===== config.mk =====
export PLATFORM = ihp-sg13g2
export DESIGN_NAME = button_event_decoder
export DESIGN_NICKNAME = d
export VERILOG_FILES = /design/src/rtl/button_event_decoder.sv
export SDC_FILE = /design/constraint.sdc
export NUM_CORES = 1
export LEC_CHECK = 0
export ABC_AREA = 1
export BUFFER_PORTS_ARGS = -buffer_cell sg13g2_buf_2
export CAP_MARGIN = 20
export CORE_MARGIN = 30
export CORE_UTILIZATION = 60
export CTS_BUF_LIST = sg13g2_buf_8
export DETAILED_ROUTE_END_ITERATION = 8
export PLACE_DENSITY = 0.82
export SETUP_SLACK_MARGIN = 0.3
export SLEW_MARGIN = 20
export SYNTH_ARGS = -nofsm -noshare
export SYNTH_HDL_FRONTEND = slang
export SYNTH_SLANG_ARGS = --single-unit

===== constraint.sdc =====
create_clock -name clk -period 4.8 [get_ports clk]
set_clock_uncertainty 0.1 [all_clocks]
set_input_delay 0.72 -clock clk [delete_from_list [all_inputs] [get_ports clk]]
set_output_delay 0.72 -clock clk [all_outputs]
set_load 0.01 [all_outputs]

===== src/rtl/button_event_decoder.sv =====
// Turns debounced button level/edge pulses into short, long and double-click events.
// Define HOLD_REPEAT_EN to add the auto-repeat tick while a long press is held.
module button_event_decoder #(
    parameter int LONG_CYC   = 50_000_000,
    parameter int DBL_CYC    = 15_000_000,
    parameter int REPEAT_CYC = 10_000_000,
    parameter int CNT_W      = 26
) (
    input  logic       clk,
    input  logic       rst,
    input  logic       pb_state,
    input  logic       pb_down,
    input  logic       pb_up,
    output logic       short_press,
    output logic       long_press,
    output logic       double_click,
    output logic       repeat_tick,
    output logic [7:0] event_cnt
);

    typedef enum logic [2:0] {
        IDLE   = 3'd0,
        PRESS1 = 3'd1,
        WAIT2  = 3'd2,
        PRESS2 = 3'd3,
        LONG   = 3'd4
    } state_t;

    localparam logic [CNT_W-1:0] LONG_LAST = CNT_W'(LONG_CYC - 1);
    localparam logic [CNT_W-1:0] DBL_LAST  = CNT_W'(DBL_CYC - 1);

    state_t           state_q, state_d;
    logic [CNT_W-1:0] cnt_q, cnt_d;
    logic             short_q, short_d;
    logic             long_q, long_d;
    logic             dbl_q, dbl_d;
    logic [7:0]       event_cnt_q, event_cnt_d;
    logic             press, release_ev;

    // Simultaneous down/up is a glitch and is ignored; a low level counts as release only without pb_up.
    assign press      = pb_down & ~pb_up;
    assign release_ev = pb_up ? ~pb_down : ~pb_state;

    always_comb begin
        state_d = state_q;
        short_d = 1'b0;
        long_d  = 1'b0;
        dbl_d   = 1'b0;
        case (state_q)
            IDLE: begin
                if (press) state_d = PRESS1;
            end
            PRESS1: begin
                if (release_ev) begin
                    state_d = WAIT2;
                end else if (cnt_q == LONG_LAST) begin
                    state_d = LONG;
                    long_d  = 1'b1;
                end
            end
            WAIT2: begin
                if (press) begin
                    state_d = PRESS2;
                end else if (cnt_q == DBL_LAST) begin
                    state_d = IDLE;
                    short_d = 1'b1;
                end
            end
            PRESS2: begin
                if (release_ev) begin
                    state_d = IDLE;
                    dbl_d   = 1'b1;
                end
            end
            LONG: begin
                if (release_ev) state_d = IDLE;
            end
            default: state_d = IDLE;
        endcase

        if (state_d != state_q) begin
            cnt_d = '0;
        end else if (state_q == PRESS1 || state_q == WAIT2 || state_q == LONG) begin
            cnt_d = cnt_q + CNT_W'(1);
        end else begin
            cnt_d = '0;
        end

        event_cnt_d = event_cnt_q + {7'd0, short_d | long_d | dbl_d};
    end

    always_ff @(posedge clk) begin
        if (rst) begin
            state_q     <= IDLE;
            cnt_q       <= '0;
            short_q     <= 1'b0;
            long_q      <= 1'b0;
            dbl_q       <= 1'b0;
            event_cnt_q <= 8'd0;
        end else begin
            state_q     <= state_d;
            cnt_q       <= cnt_d;
            short_q     <= short_d;
            long_q      <= long_d;
            dbl_q       <= dbl_d;
            event_cnt_q <= event_cnt_d;
        end
    end

`ifdef HOLD_REPEAT_EN
    localparam logic [CNT_W-1:0] REP_LAST = CNT_W'(REPEAT_CYC - 1);

    logic [CNT_W-1:0] rep_cnt_q, rep_cnt_d;
    logic             rep_tick_q, rep_tick_d;

    // Separate phase counter so ticks stay periodic while the main timer keeps running in LONG.
    always_comb begin
        rep_cnt_d  = '0;
        rep_tick_d = 1'b0;
        if (state_q == LONG && state_d == LONG) begin
            if (rep_cnt_q == REP_LAST) begin
                rep_tick_d = 1'b1;
            end else begin
                rep_cnt_d = rep_cnt_q + CNT_W'(1);
            end
        end
    end

    always_ff @(posedge clk) begin
        if (rst) begin
            rep_cnt_q  <= '0;
            rep_tick_q <= 1'b0;
        end else begin
            rep_cnt_q  <= rep_cnt_d;
            rep_tick_q <= rep_tick_d;
        end
    end

    assign repeat_tick = rep_tick_q;
`else
    assign repeat_tick = 1'b0;
`endif

    assign short_press  = short_q;
    assign long_press   = long_q;
    assign double_click = dbl_q;
    assign event_cnt    = event_cnt_q;

endmodule


==> metrics.cfg, run 1 <==
[sta]
timing.final.max_slew_violations = 0
period_minus_slack_ns = 2.01
final_ws_setup_ns = 2.79
setup_tns_ns = 0
max_clock_freq_mhz = 497
rsz0062_at_grt = no
maxSlewHeadroom_pct = 88.2
pins_over_their_fanout_limit = 0
finalSetupViolations = 0
final_hold_viol_count = 0
tightestPinTransition_ns = 0.296
final.period_utilization_pct = 41.9

[detailed_routing]
viasPerCell = 5.17
route.detailed.wl_per_inst_microns = 17.0
drt_drc_violations_left = 0
initialDrtViolationCount = 65
first_pass_iters = 4
route.final.wire_length_microns = 5340
postRouteAntennaNets = 0
route.vias.total = 1628

[status]
status = complete, no violations

[floorplanning]
io_pins = 17
core_area_sq_um = 5880
die_area_sq_um = 19100
initial_core_util_pct = 62.5
rows = 20
n_tap_cell = 0
die_y_microns = 138
die_width_microns = 138

[min_path]
worstHoldEndpoint = cnt_q[0]$_SDFF_PP0_
hold_class = reg -> reg
holdPathStages = 1
timing.hold.worst.start = cnt_q[0]$_SDFF_PP0_

[setup_path]
criticalPathCategory = in -> reg
critPathBufInv = 2
critPathMaxFanout = 4
reg2reg_slack_ns = 2.83
worst-endpoint-required_ns = 4.75
cp_top_family = simple AND/OR/NAND/NOR gates
cpMaxStageDelayCell = sg13g2_nand4_1
reg2reg_from = cnt_q[0]$_SDFF_PP0_
worstSetupEndpointType = flop
worstReg2RegEnd = cnt_q[25]$_SDFF_PP0_
stage_delay_of_the_slowest_cell_on_the_critical_path_ns = 0.19
cp_cell_sequence = buf_2, nor2_1, a21o_1, nor2_1, nand3_1, nand3_1, nand4_1, nor3_2, nand2_2, inv_1, a21oi_1, nor2_1
critPathMostFrequentCell = sg13g2_nor2_1
worst_setup_path_start_kind = input pin
path_depth_of_the_worst_reg2reg_path = 10
arrival_ns = 1.96

[cts]
clock-sinks = 40
path_clk_slew_ns = 0.03
numCtsBuffers = 9
htreeDepth = 3
ctsHoldBuffers = 0
ctsLongestPathBuffers = 2
cts_resized = 0
post-cts-setup-buffer-count = 0
tritoncts = done
ctsRootBufferMaster = sg13g2_buf_8
worstSkewPairLatency_ns = 0.17

[flow_run]
cap_violations = 0

[synthesis]
synthesis.yosys.warnings = 1
post_synth_xor_area_fraction_pct = 0.395
post_synth.cell_area_avg_sq_um = 14.6
synth-compound-area-share_pct = 3.80
synth_mux_area_share_pct = 0
yosys-top-cells-area = sg13g2_dfrbpq_1 (53%), sg13g2_nor2_1 (11%), sg13g2_nor3_1 (7.9%)
synth-seq-area-share_pct = 53.3
synth.cell_area_sq_um = 3670
synth_simple_gate_area_share_pct = 35.8
synth.ff_latch_count = 40
synthCells = 252
synth_cell_types = 26
netlist.top_cell.by_area = sg13g2_dfrbpq_1
synthDominantCellAreaShare_pct = 53.3
synth_comb_area_leader = simple AND/OR/NAND/NOR gates

[grt]
vias_in_the_first_global_route = 1581
global_route_wire_length_before_repair_microns = 8810
grt_antenna_before_repair = 0
grt_max_degree = 9
global_route.usage.total_pct = 3.97
grt-ovfl-total = 0

[layout]
area_of_the_multi_input_gates_sq_um = 1470
total_number_of_nets_in_the_final_design = 322
most_common_library_cell_in_the_layout_ignoring_fill_and_taps = sg13g2_nor2_1
areaGrowthSynthToFinish_pct = 17.2
count_of_filler_cells_inserted_in_the_layout = 269
drive_above_1_share_pct = 11.7
n_diodes = 0
most_used_cells_in_the_layout_excluding_fill_and_tap_cells = sg13g2_nor2_1 (56), sg13g2_dfrbpq_1 (40), sg13g2_tiehi (40), sg13g2_inv_1 (36), sg13g2_nor3_1 (32)
register_area_sq_um = 1960

[power]
power-per-cell-area_nw_per_um2 = 159
max-vdd-ir-drop_mv = 2.09
share_seq_of_total_power_pct = 66.2
power_frac_comb_pct = 2.1
totalPowerFinal_w = 0.000686
p_int_w = 0.000594
share_clk_of_total_power_pct = 31.7
leakagePower_nw = 118
power_switching_w = 0.0000916
p_sw_share_pct = 13.3

[placed_design]
dp.final_hpwl_microns = 4280
port_buffer_count = 15
place.gp.congestion = 0.481
placement.setup.worst_slack_ns = 2.63

[power groups by stage]
stage	logic [W]	clock network (W)	registers (W)
3_5_place_dp	0.0000134	0	0.000458
5_1_grt	0.0000160	0.000235	0.000454
2_1_floorplan	0.0000100	0	0.000458
6_report	0.0000141	0.000217	0.000454
4_1_cts	0.0000134	0.000223	0.000454
3_3_place_gp	0.0000132	0	0.000458
[cell families (layout without fill, tap and decap cells)]
kind of cell,after synthesis,after routing
and+or+nand+nor,153,153
xor gates and xnor gates,1,1
DFF,40,40
AOI/OAI and AO/OA,15,15
other,2,41
buffers and inverters,41,65
[area by class of cell]
cell class | count | area share, %
sequential | 40 | 45.5
timing repair buffer | 19 | 3.83
inverter | 37 | 4.72
tie | 41 | 6.91
clock buffer | 9 | 4.93
multi-input combinational | 169 | 34.1
[sequential cells by signal, indices dropped and copies added (netlist names)]
name and flops:
cnt_q 26, double_click 1, short_press 1, long_press 1
state_q 3, event_cnt 8
[cell usage after synthesis]
| library cell | number |
|---|---|
| sg13g2_dfrbpq_1 | 40 |
| sg13g2_inv_2 | 1 |
| sg13g2_a21o_1 | 1 |
| sg13g2_tiehi | 1 |
| sg13g2_xor2_1 | 1 |
| sg13g2_nor3_1 | 32 |
| sg13g2_inv_1 | 36 |
| sg13g2_nand3b_1 | 1 |
| sg13g2_nand4_1 | 4 |
| sg13g2_tielo | 1 |
| sg13g2_nor2_2 | 2 |
| sg13g2_o21ai_1 | 4 |
| sg13g2_a21oi_1 | 10 |
| sg13g2_nor2_1 | 56 |
| sg13g2_nor4_2 | 1 |
| sg13g2_and2_1 | 3 |
| sg13g2_nor2b_1 | 3 |
| sg13g2_nand2b_1 | 3 |
| sg13g2_nand2_2 | 4 |
| sg13g2_and3_1 | 1 |
| sg13g2_nor4_1 | 3 |
| sg13g2_buf_1 | 4 |
| sg13g2_nand3_1 | 8 |
| sg13g2_nor2b_2 | 1 |
| sg13g2_nor3_2 | 4 |
| sg13g2_nand2_1 | 27 |
[per-layer routing]
layer / vias to the layer above / wire (microns) / global-route usage (%)
Metal5: - / 0 / 0
Metal4: 0 / 51 / 0
Metal3: 15 / 2320 / 6.26
Metal2: 690 / 2970 / 10.0
Metal1: 923 / - / -
[per-stage QoR]
step / std cells / area [sq um] / hold WS, ns / util (%)
after floorplan: 291 / 3960 / 0.171 / -
after global placement: 306 / 4090 / 0.186 / 69.6
after detailed placement: 306 / 4090 / 0.190 / 69.6
after CTS: 315 / 4310 / 0.197 / 73.2
after global routing: 315 / 4310 / 0.206 / 73.2
final: 315 / 4310 / 0.196 / 73.2
[worst max path at each step]
stage	startpoint	to	slack (ns)	depth (start not counted)
floorplan	pb_down	event_cnt[7]$_SDFF_PP0_	2.86	11
global placement	pb_up	event_cnt[7]$_SDFF_PP0_	2.68	12
detailed placement	pb_up	event_cnt[7]$_SDFF_PP0_	2.63	12
CTS	pb_up	event_cnt[7]$_SDFF_PP0_	2.81	12
global route	cnt_q[2]$_SDFF_PP0_	cnt_q[25]$_SDFF_PP0_	2.60	10
finish	pb_up	event_cnt[7]$_SDFF_PP0_	2.79	12
(Power assumes the default switching activity.)
==> inputs of run 2 (changes only) <==
- CORE_UTILIZATION: 60 -> 54
- PLACE_DENSITY: 0.82 -> 0.77
- clock period: 4.8 -> 1.7 ns (I/O delays scaled with it)
==> run 2 against run 1 <==
  * The run now ends with negative setup slack unresolved
  * Combinational power rose to 3.8 times the previous value
  * Largest cell class unchanged
  * Critical path type is now reg -> reg
  * Largest power group unchanged
  * Critical endpoint is now cnt_q[23]$_SDFF_PP0_
  * Core utilization increased by 5.0 points
  * Clock-buffer cell count stayed put
  * Worst setup slack lost 2.9 ns
==> metrics.cfg, run 2 (same netlist as run 1, synthesis figures left out) <==
[status]
status = finished with violations
failed_checks = negative setup slack

[floorplanning]
initial_core_util_pct = 56.4
die_width_microns = 142
n_tap_cell = 0
rows = 21
io_pins = 17
core_area_sq_um = 6520
die_area_sq_um = 20300
die_y_microns = 142

[setup_path]
arrival_ns = 1.72
cpMaxStageDelayCell = sg13g2_dfrbpq_2
stage_delay_of_the_slowest_cell_on_the_critical_path_ns = 0.19
criticalPathCategory = reg -> reg
worst-endpoint-required_ns = 1.65
worstSetupEndpointType = flop
worst_setup_path_start_kind = flop
critPathBufInv = 3
cp_cell_sequence = nand2_2, nor3_2, nand4_1, buf_2, nor3_2, nand3_1, buf_4, nor2_2, nand2_2, nor4_2, buf_2, nand2_2, nor2b_2, nor2_2, nor2_2
reg2reg_from = cnt_q[1]$_SDFF_PP0_
critPathLaunch = cnt_q[1]$_SDFF_PP0_
path_depth_of_the_worst_reg2reg_path = 15
critPathMaxFanout = 5
timing.critical_path.depth = 15
cp_top_family = simple AND/OR/NAND/NOR gates

[layout]
areaGrowthSynthToFinish_pct = 38.7
count_of_filler_cells_inserted_in_the_layout = 270
n_diodes = 0
instances_no_fill = 387
drive_above_1_share_pct = 26.4
most_common_library_cell_in_the_layout_ignoring_fill_and_taps = sg13g2_buf_1
largest_register_ff_count = 26
total_number_of_nets_in_the_final_design = 387
most_used_cells_in_the_layout_excluding_fill_and_tap_cells = sg13g2_buf_1 (54), sg13g2_nor2_1 (46), sg13g2_tiehi (40), sg13g2_inv_1 (36), sg13g2_dfrbpq_1 (31)
regMostFlops = cnt_q

[grt]
grtUsagemetal4_pct = 0
global_route.usage.metal3_pct = 6.22
grt-busiest-layer = Metal2
grt-ovfl-total = 0
grt_max_degree = 9
global_route.usage.total_pct = 4.46
global_route_wire_length_before_repair_microns = 10200
vias_in_the_first_global_route = 1807
groute.layer.metal2.usage_pct = 12.3
grt_antenna_before_repair = 0

[flow_run]
cap_violations = 0

[detailed_routing]
route.detailed.wl_per_inst_microns = 18.3
initialDrtViolationCount = 111
route.vias.total = 1985
postRouteAntennaNets = 0
drt_drc_violations_left = 0
viasPerCell = 5.13
route.final.wire_length_microns = 7100
first_pass_iters = 4

[min_path]
timing.hold.worst.start = event_cnt[7]$_SDFF_PP0_
holdPathStages = 2
hold_class = reg -> reg

[sta]
period_minus_slack_ns = 1.76
max_clock_freq_mhz = 567
final_ws_setup_ns = -0.0637
final.period_utilization_pct = 104
finalSetupViolations = 10
pins_over_their_fanout_limit = 0
tightestPinTransition_ns = 0.230
maxSlewHeadroom_pct = 90.8
worst_hold_slack_ns = 0.204
timing.final.max_slew_violations = 0
setup_tns_ns = -0.347
final_hold_viol_count = 0
rsz0062_at_grt = yes

[cts]
numCtsBuffers = 9
path_clk_slew_ns = 0.03
ctsLongestPathBuffers = 2
tritoncts = done
worstSkewPairLatency_ns = 0.17
ctsRootBufferMaster = sg13g2_buf_8
htreeDepth = 3
clock-sinks = 40

[placed_design]
dp.final_hpwl_microns = 4490
place.gp.congestion = 0.453
post-place-cells = 322
port_buffer_count = 15

[power]
max-vdd-ir-drop_mv = 5.61
power-per-cell-area_nw_per_um2 = 390
leakagePower_nw = 119

run 2: cell types whose count changed in the layout (fill, tap and decap cells not counted), sizes merged:
cell / delta
buf: +65
inv: +7
run 2: power by group:
part	switching [W]	internal, W	total (W)
combinational	0.0000353	0.0000181	0.0000534
clock	0.000251	0.000401	0.000651
sequential	0.00000317	0.00128	0.00128
run 2: path summary, 6_finish.rpt:
check | endpoint | slack (ns)
min reg2reg | event_cnt[7]$_SDFF_PP0_ | 0.20
max reg2reg | cnt_q[23]$_SDFF_PP0_ | -0.06
max | cnt_q[23]$_SDFF_PP0_ | -0.06
min | event_cnt[7]$_SDFF_PP0_ | 0.20
run 2: tightest hold or removal path: stages, from the launching register on:
cell and delay (ns):
sg13g2_dfrbpq_1 0.18, sg13g2_a21oi_1 0.05, sg13g2_nor2_1 0.04
run 2: per-layer routing:
layer   routed length (microns)  up-vias
Metal1                        -     1059
Metal4                      255        0
Metal5                        0        -
Metal2                     4310      875
Metal3                     2530       51
run 2: timing repair:
| action | CTS | global route |
|---|---|---|
| setup endpoints to repair | 32 | 34 |
| pin swaps | 9 | 21 |
| gates resized for setup | 30 | 34 |
| setup buffers | 28 | 21 |
| hold endpoints to repair | 0 | 0 |
| gates cloned | 0 | 0 |
| hold buffers | 0 | 0 |
run 2: cell type report:
| cell class | instances | area [sq um] | share of cell area (%) |
|---|---|---|---|
| inverter | 37 | 223 | 4.38 |
| sequential | 40 | 1980 | 38.8 |
| clock buffer | 9 | 212 | 4.17 |
| clock inverter | 7 | 38.1 | 0.748 |
| timing repair buffer | 84 | 704 | 13.8 |
| tie | 41 | 298 | 5.84 |
| multi-input combinational | 169 | 1640 | 32.3 |
run 2: per-stage QoR:
step	util (%)	instance area, sq um	setup WS, ns	total power [W]
floorplan	-	3970	0.0748	0.00132
global placement	64.8	4220	0.00141	0.00133
detailed placement	64.8	4220	-0.0451	0.00133
CTS	73.7	4800	0.0559	0.00199
global route	78.2	5090	-0.233	0.00204
finish	78.2	5090	-0.0637	0.00199
==> inputs of run 3 (changes only) <==
- CORE_MARGIN: 30 -> not set
- RECOVER_POWER: not set -> 50
- clock period: 1.7 -> 1.5 ns (I/O delays scaled with it)
==> run 3 against run 2 <==
  * Worst setup slack got worse by 0.40 ns
  * Highest routed layer is now Metal5
  * Largest cell class unchanged
  * Non-clock buffer count grew 71
  * Combinational power is 65% higher
  * The flow still finishes with violations (negative setup slack)
  * Critical path type unchanged
==> metrics.cfg, run 3 (same netlist as run 1, synthesis figures left out) <==
[layout]
count_of_filler_cells_inserted_in_the_layout = 172
regMostFlops = cnt_q
most_common_library_cell_in_the_layout_ignoring_fill_and_taps = sg13g2_buf_1
most_used_cells_in_the_layout_excluding_fill_and_tap_cells = sg13g2_buf_1 (114), sg13g2_tiehi (40), sg13g2_dfrbpq_1 (37), sg13g2_nor2_1 (36), sg13g2_buf_2 (35)
instances_no_fill = 457
drive_above_1_share_pct = 28.9
areaGrowthSynthToFinish_pct = 57.5
largest_register_ff_count = 26
finish.instance_area_sq_um = 5790
total_number_of_nets_in_the_final_design = 458
n_diodes = 0

[setup_path]
critPathLaunch = cnt_q[2]$_SDFF_PP0_
critPathMostFrequentCell = sg13g2_buf_1
worstSetupEndpointType = flop
worst_setup_path_start_kind = flop
path_depth_of_the_worst_reg2reg_path = 16
worstReg2RegEnd = cnt_q[10]$_SDFF_PP0_
crit_end = cnt_q[10]$_SDFF_PP0_
worst-endpoint-required_ns = 1.44
critPathMaxFanout = 2
critPathBufInv = 10
cp_cell_sequence = inv_1, nor3_2, nand4_1, nor3_2, buf_1, buf_2, buf_2, buf_2, buf_1, buf_1, buf_1, buf_1, buf_2, and2_2, nor2_2, nor3_2
criticalPathCategory = reg -> reg
reg2reg_slack_ns = -0.46
arrival_ns = 1.90
stage_delay_of_the_slowest_cell_on_the_critical_path_ns = 0.21
cpMaxStageDelayCell = sg13g2_nand4_1
reg2reg_from = cnt_q[2]$_SDFF_PP0_
cp_top_family = simple AND/OR/NAND/NOR gates
timing.critical_path.depth = 16

[sta]
timing.final.max_slew_violations = 0
final_hold_viol_count = 0
rsz0062_at_grt = yes
pins_over_their_fanout_limit = 0
tightestPinTransition_ns = 0.396
final_ws_setup_ns = -0.464
max_clock_freq_mhz = 509
setup_tns_ns = -10.52
final.period_utilization_pct = 131
period_minus_slack_ns = 1.96
maxSlewHeadroom_pct = 84.2
worst_hold_slack_ns = 0.157
finalSetupViolations = 35

[cts]
ctsHoldBuffers = 0
clock-sinks = 40
worstSkewPairLatency_ns = 0.17
tritoncts = done
numCtsBuffers = 9
path_clk_slew_ns = 0.03
ctsRootBufferMaster = sg13g2_buf_8
ctsLongestPathBuffers = 2
htreeDepth = 3

[detailed_routing]
viasPerCell = 5.89
detail_route.wirelength.metal2_microns = 5650
route.detailed.wl_per_inst_microns = 25.0
highest-signal-layer = Metal5
postRouteAntennaNets = 0
wl_metal3_microns = 4060
initialDrtViolationCount = 261
drt_drc_violations_left = 0
metal4WireLength_microns = 1680
route.final.wire_length_microns = 11400
route.vias.total = 2694
first_pass_iters = 6

[status]
status = finished with violations
failed_checks = negative setup slack

[floorplanning]
io_pins = 17
initial_core_util_pct = 56.4
rows = 21
n_tap_cell = 0
core_area_sq_um = 6520
die_area_sq_um = 13800
die_width_microns = 117
die_y_microns = 117

[grt]
grt_antenna_before_repair = 0
grt_max_degree = 9
global_route.usage.total_pct = 8.71
vias_in_the_first_global_route = 2204
global_route_wire_length_before_repair_microns = 13400
grt-ovfl-total = 0

[placed_design]
post-place-cells = 385
place.gp.congestion = 0.447
dp.final_hpwl_microns = 5010
postPlaceCellArea_sq_um = 4760
port_buffer_count = 15

[power]
max-vdd-ir-drop_mv = 4.42
leakagePower_nw = 96.1
power-per-cell-area_nw_per_um2 = 397
totalPowerFinal_w = 0.00230

[min_path]
hold_class = in -> reg

[flow_run]
cap_violations = 0

[run 3: cell types whose count changed in the layout (fill, tap and decap cells not counted), moves of 4 or more]
| cell | previous run | this run |
|---|---|---|
| sg13g2_nor2_1 | 46 | 36 |
| sg13g2_dfrbpq_1 | 31 | 37 |
| sg13g2_dfrbpq_2 | 9 | 3 |
| sg13g2_nor3_1 | 18 | 9 |
| sg13g2_buf_8 | 11 | 15 |
| sg13g2_nor3_2 | 18 | 27 |
| sg13g2_nor2_2 | 12 | 22 |
| sg13g2_buf_2 | 26 | 35 |
| sg13g2_buf_1 | 54 | 114 |
[run 3: layer usage]
metal,vias up,GRT usage (%)
Metal3,246,11.5
Metal1,1200,-
Metal4,10,0.930
Metal2,1238,24.3
Metal5,-,0
[run 3: what timing repair did]
| action | 4_1_cts | 5_1_grt |
|---|---|---|
| setup endpoints to repair | 35 | 39 |
| setup buffers | 37 | 20 |
| pin swaps | 9 | 17 |
| resized for setup | 33 | 52 |
| endpoints found under the hold margin | 0 | 0 |
[run 3: final cells by class]
| type | instances | area (sq um) | share of cell area, % |
|---|---|---|---|
| tie cells | 41 | 298 | 5.14 |
| multi-input cells | 169 | 1770 | 30.7 |
| repair buffers | 155 | 1290 | 22.2 |
| flip-flops and latches | 40 | 1970 | 34.0 |
| clock inverters | 6 | 32.7 | 0.564 |
| inverters | 37 | 218 | 3.76 |
| clock buffers | 9 | 212 | 3.67 |
[run 3: through the flow]
step | utilization, % | worst slack, ns
global route | 88.8 | -0.648
floorplan | - | -0.125
global placement | 73.0 | -0.116
detailed placement | 73.0 | -0.227
finish | 88.8 | -0.464
CTS | 83.8 | -0.143
[run 3: report_power, final]
| group | internal (W) | switching (W) |
|---|---|---|
| registers | 0.00145 | 0.00000229 |
| logic | 0.0000302 | 0.0000577 |
| clock network | 0.000453 | 0.000303 |
[run 3: how the worst min path moves through the flow]
stage | from | endpoint | slack [ns] | cells past startpoint
final | rst | state_q[1]$_SDFF_PP0_ | 0.16 | 2
after floorplan | cnt_q[0]$_SDFF_PP0_ | cnt_q[0]$_SDFF_PP0_ | 0.15 | 1
after global routing | rst | state_q[1]$_SDFF_PP0_ | 0.14 | 2
after global placement | event_cnt[7]$_SDFF_PP0_ | event_cnt[7]$_SDFF_PP0_ | 0.19 | 2
after detailed placement | event_cnt[7]$_SDFF_PP0_ | event_cnt[7]$_SDFF_PP0_ | 0.19 | 2
after CTS | rst | state_q[2]$_SDFF_PP0_ | 0.13 | 2
[run 3: worst register-to-register path, stage by stage (launching register included)]
cell and delay (ns):
sg13g2_dfrbpq_1 0.19, sg13g2_inv_1 0.07, sg13g2_nor3_2 0.15, sg13g2_nand4_1 0.21, sg13g2_nor3_2 0.14, sg13g2_buf_1 0.10
sg13g2_buf_2 0.07, sg13g2_buf_2 0.07, sg13g2_buf_2 0.07, sg13g2_buf_1 0.06, sg13g2_buf_1 0.08, sg13g2_buf_1 0.07
sg13g2_buf_1 0.08, sg13g2_buf_2 0.09, sg13g2_and2_2 0.13, sg13g2_nor2_2 0.05, sg13g2_nor3_2 0.10
